File: src/rtl/missile_pkg.sv
// Shared screen geometry, palette and probe FSM types for the missile-command video path.
// Latency: n/a (types and constants only).
// Backpressure: n/a.
package missile_pkg;

  localparam int SCREEN_W = 320;
  localparam int SCREEN_H = 240;
  localparam int COLOR_W  = 3;

  // Named palette entries used by the renderer and by probes.
  typedef enum logic [COLOR_W-1:0] {
    COLOR_BACKGROUND = 3'b000,
    COLOR_CITY       = 3'b010,
    COLOR_MISSILE    = 3'b100,
    COLOR_DEFAULT    = 3'b111
  } color_e;

  typedef enum logic [1:0] {
    ST_IDLE,
    ST_SCAN,
    ST_DRAIN,
    ST_RESP
  } probe_state_e;

  // Clamp an inclusive upper bound to the last valid index.
  function automatic logic [8:0] clip_bound(input logic [8:0] v, input logic [8:0] lim);
    return (v > lim) ? lim : v;
  endfunction

endpackage

File: src/rtl/pixel_addr.sv
// Framebuffer word address from pixel coordinates: addr = y*SCREEN_W + x.
// Latency: combinational.
// Backpressure: none.
// Ports: x (column), y (row) in; addr (17-bit word address) out.
module pixel_addr #(
  parameter int SCREEN_W = missile_pkg::SCREEN_W
) (
  input  logic [8:0]  x,
  input  logic [7:0]  y,
  output logic [16:0] addr
);

  generate
    if (SCREEN_W == 320) begin : g_shift
      // 320 = 256 + 64, so two shifts and an add replace the multiplier.
      assign addr = ({9'd0, y} << 8) + ({9'd0, y} << 6) + {8'd0, x};
    end else begin : g_mul
      assign addr = ({9'd0, y} * 17'(SCREEN_W)) + {8'd0, x};
    end
  endgenerate

endmodule

File: src/rtl/pixel_probe.sv
// Scans a rectangular framebuffer region in raster order and reports matches against a colour.
// Latency: N-pixel region -> rd_en on T+1..T+N, rsp_valid from T+N+2 (empty region: T+1).
// Backpressure: req_ready only in IDLE; response held stable until rsp_ready.
// Ports: req_* probe request (valid/ready); rd_en/rd_addr/rd_data framebuffer read with
//        1-cycle data return; rsp_* result (valid/ready) with hit flag, first hit x/y, count.
module pixel_probe
  import missile_pkg::*;
#(
  parameter int SCREEN_W = missile_pkg::SCREEN_W,
  parameter int SCREEN_H = missile_pkg::SCREEN_H,
  parameter int COLOR_W  = missile_pkg::COLOR_W
) (
  input  logic               clk,
  input  logic               rst,
  input  logic               req_valid,
  output logic               req_ready,
  input  logic [8:0]         req_x0,
  input  logic [8:0]         req_x1,
  input  logic [7:0]         req_y0,
  input  logic [7:0]         req_y1,
  input  logic [COLOR_W-1:0] req_color,
  output logic               rd_en,
  output logic [16:0]        rd_addr,
  input  logic [COLOR_W-1:0] rd_data,
  output logic               rsp_valid,
  input  logic               rsp_ready,
  output logic               rsp_hit,
  output logic [8:0]         rsp_hit_x,
  output logic [7:0]         rsp_hit_y,
  output logic [16:0]        rsp_count
);

  localparam logic [8:0] X_MAX = 9'(SCREEN_W - 1);
  localparam logic [8:0] Y_MAX = 9'(SCREEN_H - 1);

  probe_state_e       state_q, state_d;
  logic               req_ready_q, req_ready_d;
  logic               rd_en_q, rd_en_d;
  logic [16:0]        rd_addr_q, rd_addr_d;
  logic               rsp_valid_q, rsp_valid_d;
  logic               rsp_hit_q, rsp_hit_d;
  logic [8:0]         rsp_hit_x_q, rsp_hit_x_d;
  logic [7:0]         rsp_hit_y_q, rsp_hit_y_d;
  logic [16:0]        rsp_count_q, rsp_count_d;

  // Latched request (x1/y1 already clipped).
  logic [8:0]         x0_q, x0_d;
  logic [8:0]         x1_q, x1_d;
  logic [7:0]         y1_q, y1_d;
  logic [COLOR_W-1:0] color_q, color_d;

  // Coordinates of the pixel whose read is on the bus this cycle.
  logic [8:0]         iss_x_q, iss_x_d;
  logic [7:0]         iss_y_q, iss_y_d;

  // Same coordinates delayed one cycle so they line up with rd_data.
  logic               cmp_vld_q, cmp_vld_d;
  logic [8:0]         cmp_x_q, cmp_x_d;
  logic [7:0]         cmp_y_q, cmp_y_d;

  logic [8:0]         req_x1_clip;
  logic [7:0]         req_y1_clip;
  logic               req_empty;
  logic [8:0]         nxt_x;
  logic [7:0]         nxt_y;
  logic [16:0]        nxt_addr;
  logic               scan_last;
  logic               pix_match;

  assign req_x1_clip = clip_bound(req_x1, X_MAX);
  assign req_y1_clip = 8'(clip_bound({1'b0, req_y1}, Y_MAX));
  // An x0/y0 beyond the screen is always above the clipped bound, so it lands here too.
  assign req_empty   = (req_x0 > req_x1_clip) || (req_y0 > req_y1_clip);

  // Next pixel to issue: region origin when starting, otherwise raster successor.
  always_comb begin
    nxt_x = iss_x_q;
    nxt_y = iss_y_q;
    if (state_q == ST_IDLE) begin
      nxt_x = req_x0;
      nxt_y = req_y0;
    end else if (iss_x_q == x1_q) begin
      nxt_x = x0_q;
      nxt_y = iss_y_q + 8'd1;
    end else begin
      nxt_x = iss_x_q + 9'd1;
    end
  end

  assign scan_last = (iss_x_q == x1_q) && (iss_y_q == y1_q);

  pixel_addr #(.SCREEN_W(SCREEN_W)) u_pixel_addr (
    .x    (nxt_x),
    .y    (nxt_y),
    .addr (nxt_addr)
  );

  // rd_data is only meaningful in the cycle after a read strobe.
  assign pix_match = cmp_vld_q && (rd_data == color_q);

  always_comb begin
    state_d     = state_q;
    rd_en_d     = 1'b0;
    rd_addr_d   = 17'd0;
    rsp_hit_d   = rsp_hit_q;
    rsp_hit_x_d = rsp_hit_x_q;
    rsp_hit_y_d = rsp_hit_y_q;
    rsp_count_d = rsp_count_q;
    x0_d        = x0_q;
    x1_d        = x1_q;
    y1_d        = y1_q;
    color_d     = color_q;
    iss_x_d     = iss_x_q;
    iss_y_d     = iss_y_q;
    cmp_vld_d   = rd_en_q;
    cmp_x_d     = iss_x_q;
    cmp_y_d     = iss_y_q;

    if (pix_match) begin
      rsp_count_d = rsp_count_q + 17'd1;
      if (!rsp_hit_q) begin
        rsp_hit_d   = 1'b1;
        rsp_hit_x_d = cmp_x_q;
        rsp_hit_y_d = cmp_y_q;
      end
    end

    case (state_q)
      ST_IDLE: begin
        if (req_valid) begin
          x0_d        = req_x0;
          x1_d        = req_x1_clip;
          y1_d        = req_y1_clip;
          color_d     = req_color;
          rsp_hit_d   = 1'b0;
          rsp_hit_x_d = 9'd0;
          rsp_hit_y_d = 8'd0;
          rsp_count_d = 17'd0;
          if (req_empty) begin
            state_d = ST_RESP;
          end else begin
            state_d   = ST_SCAN;
            rd_en_d   = 1'b1;
            rd_addr_d = nxt_addr;
            iss_x_d   = nxt_x;
            iss_y_d   = nxt_y;
          end
        end
      end
      ST_SCAN: begin
        if (scan_last) begin
          state_d = ST_DRAIN;
        end else begin
          rd_en_d   = 1'b1;
          rd_addr_d = nxt_addr;
          iss_x_d   = nxt_x;
          iss_y_d   = nxt_y;
        end
      end
      // One cycle: the final pixel's data is compared here.
      ST_DRAIN: state_d = ST_RESP;
      ST_RESP: begin
        if (rsp_ready) state_d = ST_IDLE;
      end
      default: state_d = ST_IDLE;
    endcase

    rsp_valid_d = (state_d == ST_RESP);
    req_ready_d = (state_d == ST_IDLE);
  end

  always_ff @(posedge clk or posedge rst) begin
    if (rst) begin
      state_q     <= ST_IDLE;
      req_ready_q <= 1'b1;
      rd_en_q     <= 1'b0;
      rd_addr_q   <= 17'd0;
      rsp_valid_q <= 1'b0;
      rsp_hit_q   <= 1'b0;
      rsp_hit_x_q <= 9'd0;
      rsp_hit_y_q <= 8'd0;
      rsp_count_q <= 17'd0;
      x0_q        <= 9'd0;
      x1_q        <= 9'd0;
      y1_q        <= 8'd0;
      color_q     <= '0;
      iss_x_q     <= 9'd0;
      iss_y_q     <= 8'd0;
      cmp_vld_q   <= 1'b0;
      cmp_x_q     <= 9'd0;
      cmp_y_q     <= 8'd0;
    end else begin
      state_q     <= state_d;
      req_ready_q <= req_ready_d;
      rd_en_q     <= rd_en_d;
      rd_addr_q   <= rd_addr_d;
      rsp_valid_q <= rsp_valid_d;
      rsp_hit_q   <= rsp_hit_d;
      rsp_hit_x_q <= rsp_hit_x_d;
      rsp_hit_y_q <= rsp_hit_y_d;
      rsp_count_q <= rsp_count_d;
      x0_q        <= x0_d;
      x1_q        <= x1_d;
      y1_q        <= y1_d;
      color_q     <= color_d;
      iss_x_q     <= iss_x_d;
      iss_y_q     <= iss_y_d;
      cmp_vld_q   <= cmp_vld_d;
      cmp_x_q     <= cmp_x_d;
      cmp_y_q     <= cmp_y_d;
    end
  end

  assign req_ready = req_ready_q;
  assign rd_en     = rd_en_q;
  assign rd_addr   = rd_addr_q;
  assign rsp_valid = rsp_valid_q;
  assign rsp_hit   = rsp_hit_q;
  assign rsp_hit_x = rsp_hit_x_q;
  assign rsp_hit_y = rsp_hit_y_q;
  assign rsp_count = rsp_count_q;

endmodule

File: config.mk
export PLATFORM = asap7
export DESIGN_NAME = pixel_probe
export DESIGN_NICKNAME = d
export VERILOG_FILES = /design/src/rtl/missile_pkg.sv /design/src/rtl/pixel_addr.sv /design/src/rtl/pixel_probe.sv
export SDC_FILE = /design/constraint.sdc
export NUM_CORES = 1
export LEC_CHECK = 0
export ABC_AREA = 1
export BUFFER_PORTS_ARGS = -buffer_cell BUFx2_ASAP7_75t_R
export CORE_MARGIN = 1
export CORE_UTILIZATION = 50
export CORNER = BC
export DETAILED_ROUTE_END_ITERATION = 8
export GPL_TIMING_DRIVEN = 0
export PLACE_DENSITY = 0.72
export SLEW_MARGIN = 10
export SYNTH_ARGS = -nofsm -noshare
export SYNTH_HDL_FRONTEND = slang
export SYNTH_SLANG_ARGS = --single-unit
File: constraint.sdc
# times in ps, capacitances in fF
create_clock -name clk -period 570 [get_ports clk]
set_clock_uncertainty 5 [all_clocks]
set_input_delay 114 -clock clk [delete_from_list [all_inputs] [get_ports clk]]
set_output_delay 114 -clock clk [all_outputs]
set_load 2 [all_outputs]
### Word level (Yosys, flattened, before mapping)

Index checks and enable logic that the tools add are counted.

* flip-flop bits (word level): 121
* input port bits: 44

* equal/unequal tests: 10
* reduce and logical (&&, ||, !) cells: 8
* $lt $le $gt $ge: 4
* add/sub/neg operators: 5
* mux-type cells: 41

Operators by type and width (count)
* $mux 17: 6
* $mux 9: 10
* $mux 8: 10
* $pmux 17 s2: 1
* $pmux 9 s2: 1
* $add 16x14->17: 1
* $add 17x1->17 const B: 1
* $add 17x9->17: 1
* $pmux 8 s2: 1
* $add 9x1->9 const B: 1
* $eq 9x9->1: 1
* $gt 9x9->1: 1
* $gt 9x9->1 const B: 1
* $add 8x1->8 const B: 1
* $eq 8x8->1: 1
* $gt 8x8->1: 1
* $gt 8x8->1 const B: 1
* $mux 2: 4
* $pmux 2 s4: 1
* $eq 2x2->1 const B: 3
* $mux 1: 6
* $ne 2x2->1 const B: 3
* $logic_not 2->1: 2
* $reduce_and 4->1: 1
* other kinds (7): 8

### Longest topological paths before layout

Gate-level depths: netlist of the first run.

* depth in word-level cells: 8
* depth in mapped cells: 20
* gate-level depth less buffers: 19

### Cells and area by module

From an unflattened synthesis of the first run, not the netlist that was laid out.

* cells, all modules: 799
* area total of the unflattened synthesis: 107.076 um^2

By module, submodules not included
* pixel_probe: area each 96.315 um^2, cells each 698, instances 1
* pixel_addr: area each 10.760 um^2, cells each 101, instances 1

### Least setup slack after synthesis of the first run

Ideal clock, no wire load.

* path type: reg-to-reg
* start: register iss_x_q[0] (netlist: cmp_x_d[0])
* end: register rd_addr_q[11] (netlist: rd_addr[11])
* cell stages (with the launch flop): 19
* required time: 550.4 ps
* library setup time: 14.6 ps
* period minus slack after synthesis: 421.3 ps
* data arrival time: 401.6 ps
* path slack: 148.7 ps
* buffers on the path: 2
* cell sequence: DFFASRHQNx1 XNOR2x1 NAND2x1 NOR2x2 INVx3 NOR2x2 BUFx6f BUFx2 AO21x1 OA22x2 FAx1 INVx1 FAx1 AND2x2 INVx1 AOI21x1 AOI21x1 XOR2x2 AND2x2

* cells in the longest elaborated chain, start to end: 8

RTL lines
* from (decl): line pixel_probe.sv:53 `logic [8:0] iss_x_q, iss_x_d;`
* from (signal assigned): line pixel_probe.sv:206 `iss_x_q <= iss_x_d;`
* $eq 9x9->1: line pixel_probe.sv:82, pixel_probe.sv:90
* $mux 8: line pixel_probe.sv:82 `end else if (iss_x_q == x1_q) begin`
* $mux 8: line pixel_probe.sv:79 `if (state_q == ST_IDLE) begin`
* $add 16x14->17: line pixel_addr.sv:16 `assign addr = ({9'd0, y} << 8) + ({9'd0, y} << 6) + {8'd0, x};`
* $add 17x9->17: line pixel_addr.sv:16
* $mux 17: line pixel_probe.sv:139 `if (req_empty) begin`
* $mux 17: line pixel_probe.sv:130 `if (req_valid) begin`
* $pmux 17 s2 *: line pixel_probe.sv:128 `case (state_q)`
* via rd_addr_d[11]: line pixel_probe.sv:39 `logic [16:0] rd_addr_q, rd_addr_d;`
* to (signal assigned): line pixel_probe.sv:196 `rd_addr_q <= rd_addr_d;`
* to (decl): line pixel_probe.sv:39

Mark *: on every way through the listed nets, which the timed path passes. The rest lies on a longest branch.
A chain may end at the register's enable or synchronous reset.

### Final worst setup path of the first run

Same ends and word-level chain as after synthesis.

==> results of run 1 <==
cells in the mapped netlist (7+ instances only):
| master | n | share of area [%] |
|---|---|---|
| INVx1 | 158 | 6.3 |
| NAND2x1 | 86 | 6.9 |
| OAI21x1 | 49 | 5.2 |
| DFFASRHQNx1 | 121 | 42 |
| XOR2x2 | 39 | 5.7 |
| OA21x2 | 18 | 1.7 |
| AO21x1 | 54 | 4.3 |
| OA211x2 | 23 | 2.4 |
| AOI21x1 | 32 | 3.4 |
| BUFx3 | 7 | 0.56 |
| NOR2x2 | 11 | 1.5 |
| AND2x2 | 26 | 2.1 |
| AND3x1 | 30 | 2.4 |
| BUFx2 | 23 | 1.5 |
| NOR2x1 | 78 | 6.2 |
layout make-up:
cell class	instances	area (um2)	area share (%)
plain buffers	35	3.02	2.29
clock buffers	22	4.42	3.36
clock inverters	10	1.36	1.03
inverters	162	7.19	5.47
multi-input cells	499	53.5	40.7
flip-flops and latches	121	45.9	34.9
well taps	108	3.15	2.39
tie cells	121	5.29	4.02
repair buffers	99	7.71	5.86
critical path, cell delays in order (launching register included):
cell         delay [ps]
DFFASRHQNx1          61
XNOR2x1              23
NAND2x1              15
NOR2x2               16
INVx3                12
NOR2x2               17
BUFx6f               21
BUFx2                26
AO21x1               20
OA22x2               23
FAx1                 52
INVx1                16
FAx1                 30
AND2x2               26
INVx1                 8
AOI21x1               9
AOI21x1              14
XOR2x2               27
AND2x2               14
kinds of logic after synthesis:
group / count (synthesis) / synth area share (%)
xor+xnor: 49 / 7.24
simple gates: 261 / 22.7
fa+ha+maj: 6 / 0.918
buf+inv: 197 / 9.28
flops: 121 / 41.8
other cells: 1 / 0.0399
compound gates: 183 / 17.9
metrics by stage:
step	area [um2]	hold WS (ps)	setup slack [ps]	utilization, %	std cells
2_1_floorplan	115	32.3	136	-	938
3_3_place_gp	125	31.1	44.5	58.2	1143
3_5_place_dp	126	32.0	119	58.5	1145
4_1_cts	132	29.2	115	61.2	1177
5_1_grt	132	30.3	100	61.2	1177
6_report	132	29.5	114	61.2	1177
registers in the layout, indices dropped and copies added (netlist names), 2 cells and up:
signal / flops
cmp_x_d: 9
cmp_x_q: 9
cmp_y_d: 8
cmp_y_q: 8
color_q: 3
rd_addr: 17
rsp_count: 17
rsp_hit_x: 9
rsp_hit_y: 8
state_q: 2
x0_q: 9
x1_q: 9
y1_q: 8
layer usage:
layer,track usage (%),vias to the layer above,routed length (um)
M1,-,2891,-
M2,22.5,4178,826
M3,19.1,387,1070
M4,2.54,75,197
M5,2.78,0,78
M6,0,0,0
M7,0,-,0
cell usage in the layout (no fill, tap or decap), types with 4 or more instances in the layout:
master       count
OA211x2         23
BUFx2          120
NOR2x2          11
DFFASRHQNx1    121
NAND3x1          5
AO21x1          54
BUFx10          16
AND2x2          26
OR2x2            4
INVx1          157
TIEHIx1        121
BUFx6f           5
OAI21x1         49
NOR2x1          78
NAND2x2          4
XOR2x2          39
OA21x2          18
NAND2x1         86
XNOR2x2          5
BUFx3            7
AND3x1          30
INVx4            5
AOI21x1         32
worst max-delay path by stage:
stage | start | endpoint | slack (ps) | depth (start not counted)
floorplan | rst | req_ready$_DFF_PP1_ | 136 | 1
global placement | rst | req_ready$_DFF_PP1_ | 45 | 2
detailed placement | cmp_x_d[0]$_DFFE_PP0P_ | rd_addr[11]$_DFF_PP0_ | 119 | 18
CTS | cmp_x_d[0]$_DFFE_PP0P_ | rd_addr[11]$_DFF_PP0_ | 115 | 18
global route | cmp_x_d[0]$_DFFE_PP0P_ | rd_addr[14]$_DFF_PP0_ | 100 | 19
finish | cmp_x_d[0]$_DFFE_PP0P_ | rd_addr[11]$_DFF_PP0_ | 114 | 18
power by group:
group	switching, W	internal, W	leakage (nW)
combinational	0.000622	0.000493	49.5
sequential	0.0000858	0.000444	13.2
clock	0.000149	0.000228	4.92
total	0.000857	0.00116	67.7
==> metrics list, run 1 <==
* Worst-Skew Late Latency: 62 ps
* Number of global-route vias before repair: 6,938
- Mapped cell area: 110 um2
- Setup-violating endpoint count in the final report: 0
- Fraction of registers with async set/reset: 100%
- STA classifies the critical path startpoint as a flip-flop.
- Power spread over the standard cell area amounts to 15,400 mW/mm2.
- The min-delay analysis places its worst path in the category flip-flop to flip-flop.
* Final Cycle Share: 80.1%
- For this block, the via count after detailed routing is 7,531.
- At the pin with the least slew margin, the transition time is 90.2 ps.
- For this design the static power due to leakage is 67.7 nW.
* Final antenna diode count: 0
* Instance count along the most critical hold path: 1
- H-tree level count: 4
* Global router's overall resource usage: 9.56%
- Setup total negative slack on the finished layout was measured at 0 ps.
- Cells with a size suffix above 1 make up 29.1% of the layout.
* Number of distinct library cells after synthesis: 40
* # port buffers: 97
- Total count of max-transition violations in the final report: 0
- The setup check on the worst reg-to-reg path leaves a slack of 114 ps.
* Largest net degree at the start of global routing: 56
- The longest clock path from root to sink contains 2 buffers.
- Normalized max-slew margin: 71.8%
* Count of fill cells added during filler insertion: 1,199
- Crit Reg-Reg Startpoint: cmp_x_d[0]$_DFFE_PP0P_
- DRC violation total after the first TritonRoute iteration: 110
* WP data required: 612 ps
- GRT overflow: 0
- The startpoint identified for the worst hold timing path is rd_en$_DFF_PP0_.
- The hold violation count in the final report was 0.
- Setup repair after global routing missed its margin: false
- The worst register-to-register path ends at rd_addr[11]$_DFF_PP0_.
- Buffers inserted to repair hold after CTS numbered 0.
- Worst-case hold path end point: cmp_vld_q$_DFF_PP0_
* Minimum period implied by the final worst setup slack: 456 ps
- The die covers 282 um2.
- 99 I/O pins were placed.
- Predominant post-synthesis flop cell: DFFASRHQNx1
- Inserted Clock Buffers: 17
- The worst setup path is captured at a flip-flop.
* TritonCTS clock tree: built
- The setup path with the least slack is of type flip-flop to flip-flop.
* Wirelength, routed: 2.17 mm
* Die outline width: 16.8 um
* Total half-perimeter wirelength after legalization and detailed placement: 1.68 mm
- For this configuration, the core starts out at a cell density of 51.0%.
- Number of sinks on the clock net: 121
* Postcts setup bufs: 0
- After detailed routing, the average wire length per cell comes to 1.84 um.
* Detail Route Antenna Nets: 0
- Row generation in the floorplan step produced 54 rows.
* Wire length of the first global-routing pass: 3.44 mm
* Die Y-Extent: 16.8 um
- Post-CTS resize count: 0
* First-pass DRT Iterations: 2
- Worst vdd ir: 0.00406 V
- Count of cells along the worst register-to-register path: 18
- Placer Congestion: 0.570
* Status: complete, no violations
* Achievable clock frequency: 2190 MHz
- After detailed routing, the number of remaining DRC violations is 0.
- The area growth from synthesis to layout is 20.0%.
- Warnings from Yosys: 1
- The share of the Yosys chip area taken by registers is 41.8%.
- For this run, the post-layout net count is 1,103.
- Final Power: 0.00202 W
- Mean instance size in the synthesized netlist: 0.134 um2
- After clock tree synthesis, the clock-pin slew on the worst setup and hold paths is 12 ps.
* Area of the placeable core: 215 um2
- After synthesis the netlist holds a flip-flop and latch count of 121.
- Data arrival time of the worst path: 499 ps
- Critical Path Fanout Max: 10
- Max-cap violations in this run came to 0.
- Drt via density: 6.40
- The cell sitting at the root of the clock tree is a BUFx4.
- Gate count of the mapped netlist: 818
Power figures use the tool's default switching activity.
==> run 2: changes to the inputs <==
==> constraint.sdc (replaced) <==
# times in ps, capacitances in fF
create_clock -name clk -period 450 [get_ports clk]
set_clock_uncertainty 5 [all_clocks]
set_input_delay 90 -clock clk [delete_from_list [all_inputs] [get_ports clk]]
set_output_delay 90 -clock clk [all_outputs]
set_load 2 [all_outputs]
==> run 2 against run 1 <==
Effect of this change: utilization up 0.28 points; setup slack worse by 98 ps; non-clock buffer count up 7; combinational power up 30%; critical endpoint is now rd_addr[14]$_DFF_PP0_; largest cell class unchanged; largest power group unchanged.
==> metrics list, run 2 (synthesized netlist as in run 1, its figures left out) <==
- Detail Route Antenna Nets: 0
- Setup violations remaining at the end of the flow were counted as 0.
- DRC violation total after the first TritonRoute iteration: 100
- Worst vdd ir: 0.00517 V
- Critical Path Fanout Max: 10
- LEAKAGE: 68.3 nW
* Instance count along the most critical hold path: 1
- The worst setup path is launched from a flip-flop.
- Worst-Skew Late Latency: 62 ps
* GRT overflow: 0
* Flop pwr share: 25.9%
* Area growth from synthesis to layout: 20.6%
- TritonCTS built the clock tree.
* Power Density: 19,500 mW/mm2
- The first global-routing pass estimated 3.44 mm of wire.
- In this run the critical register-to-register path is launched from cmp_x_d[4]$_DFFE_PP0P_.
- Setup repair after global routing left no endpoint under its margin.
* Minimum setup slack among reg-to-reg paths: 15 ps
- The clock network is responsible for 18.5% of the overall power.
- After legalization and detailed placement, the total HPWL measured 1.68 mm.
- Routability-driven placement finished with a final weighted congestion of 0.570.
* Normalized max-slew margin: 70.9%
* Area of the placeable core: 215 um2
- Clock-pin slew reported for the worst setup and hold paths after clock tree synthesis: 11 ps
- For the finished layout, the period the worst path requires is 435 ps.
* Count of final hold-check violations: 0
* First-pass DRT Iterations: 3
- The worst hold path begins at rd_en$_DFF_PP0_.
* Net switching share of the total power: 42.2%
* Number of remaining DRC errors: 0
* Leading cell types in the layout, fill and taps excluded: 157 x INVx1, 121 x DFFASRHQNx1, 121 x TIEHIx1
* Worst-case hold path end point: cmp_vld_q$_DFF_PP0_
- Path class of the lowest-slack min-delay path: flip-flop to flip-flop
- The internal portion of the total power is 0.00149 W.
- H-tree level count: 4
- Switching power summed over all nets: 0.00109 W
- Drt via density: 6.39
- Class of the most critical setup path: flip-flop to flip-flop
- The initialized floorplan defines 54 standard-cell rows.
- Slew at the pin closest to its max-slew limit: 93.1 ps
* Fraction of layout cells with a size suffix above 1: 29.6%
- Effective utilization at floorplan: 51.0%
- Relative contribution of combinational cells to total power: 55.7%
* Setup TNS: 0 ps
- The max-slew violation count is 0.
* Max capacitance violation total: 0
* Inserted Clock Buffers: 17
- Wirelength, routed: 2.18 mm
- Routed length per instance: 1.84 um
- Entering global routing, the biggest net connects 56 pins.
* # port buffers: 97
* Clock Tree Buf Depth: 2
* Count of fill cells added during filler insertion: 1,200
- WP data required: 492 ps
* Capture point of the worst reg-to-reg path: rd_addr[14]$_DFF_PP0_
- The sequential cells in the finished layout cover a total of 45.9 um2.
* Status: complete, no violations
- Leaving out fill and tap cells, the most frequent cell in the layout is INVx1.
- Across every metal layer, demand over resource in global routing totals 9.57%.
* Data arrival time of the worst path: 476 ps
- Final Cycle Share: 96.6%
* Overall via count from detail_route: 7,568
- Post-Route Utilization: 61.5%
- Launch point of the critical path: cmp_x_d[4]$_DFFE_PP0P_
- In this run the count of I/O pins placed on the die edge is 99.
* Number of global-route vias before repair: 6,942
- Measured in cells, the most critical reg-to-reg path has a length of 19.
* Die Y-Extent: 16.8 um
- DIE AREA: 282 um2
- Number of nets at the end of the flow: 1,110
- The design draws 0.00258 W.
- The clock net in this run drives a total of 121 sinks.
- The cell sitting at the root of the clock tree is a BUFx4.
- Die outline width: 16.8 um
- The multi-input combinational cells in the finished layout cover a total of 53.5 um2.
- 0 antenna diodes ended up in the layout.
- Achievable clock frequency: 2300 MHz
* Critical Path Sink Type: flip-flop
==> run 2: how the worst max path moves through the flow <==
stage	to	slack, ps	cells after the start
2_1_floorplan	rd_addr[11]$_DFF_PP0_	29	18
6_report	rd_addr[14]$_DFF_PP0_	15	19
3_5_place_dp	rd_addr[11]$_DFF_PP0_	-1	18
5_1_grt	rd_addr[14]$_DFF_PP0_	4	19
4_1_cts	rd_addr[14]$_DFF_PP0_	10	19
3_3_place_gp	req_ready$_DFF_PP1_	-51	2
==> run 2: layer usage <==
metal | track usage, % | routed length, um | up-vias | part of all wire, %
M1 | - | - | 2904 | -
M5 | 2.78 | 78 | 2 | 3.6
M7 | 0 | 0 | - | 0
M4 | 2.54 | 200 | 77 | 9.2
M2 | 22.5 | 830 | 4206 | 38
M3 | 19.1 | 1070 | 379 | 49
M6 | 0 | 0 | 0 | 0
==> run 2: through the flow <==
step / instances / cell area [um2] / worst slack [ps] / hold WS (ps)
global placement: 1143 / 125 / -51.5 / 31.1
global route: 1184 / 132 / 4.18 / 29.1
floorplan: 938 / 115 / 28.7 / 32.3
CTS: 1179 / 132 / 10.1 / 29.2
detailed placement: 1145 / 126 / -1.32 / 32.0
finish: 1184 / 132 / 15.5 / 29.3
==> run 2: worst max-delay path, stage by stage (launching register included) <==
cell,delay [ps]
DFFASRHQNx1,52
XNOR2x2,30
NAND2x1,14
NOR2x2,15
INVx3,12
NOR2x2,17
BUFx6f,21
BUFx2,26
AO21x1,21
OA22x2,23
FAx1,28
INVx1,14
FAx1,35
FAx1,19
INVx1,15
OAI21x1,11
OAI21x1,14
AOI21x1,12
AND2x2,20
NOR2x2,7
==> run 2: layout make-up <==
type	instances	area share, %
Buffer	35	2.28
Clock buffer	22	3.34
Clock inverter	10	1.03
Inverter	162	5.44
Multi-Input combinational cell	499	40.5
Sequential cell	121	34.7
Tap cell	108	2.38
Tie cell	121	4.01
Timing Repair Buffer	106	6.30
==> run 2: timing repair <==
item | CTS | global route
hold buffers | 0 | 0
setup buffers | 2 | 5
pin swaps | 1 | 1
setup endpoints to repair | 4 | 1
gates resized for setup | 0 | 0
==> run 2: power groups by stage <==
stage               combinational [W]  sequential (W)  clock [W]
global placement              0.00140        0.000681          0
detailed placement            0.00141        0.000678          0
CTS                           0.00143        0.000669   0.000481
global route                  0.00150        0.000674   0.000493
floorplan                     0.00123        0.000666          0
finish                        0.00144        0.000667   0.000477
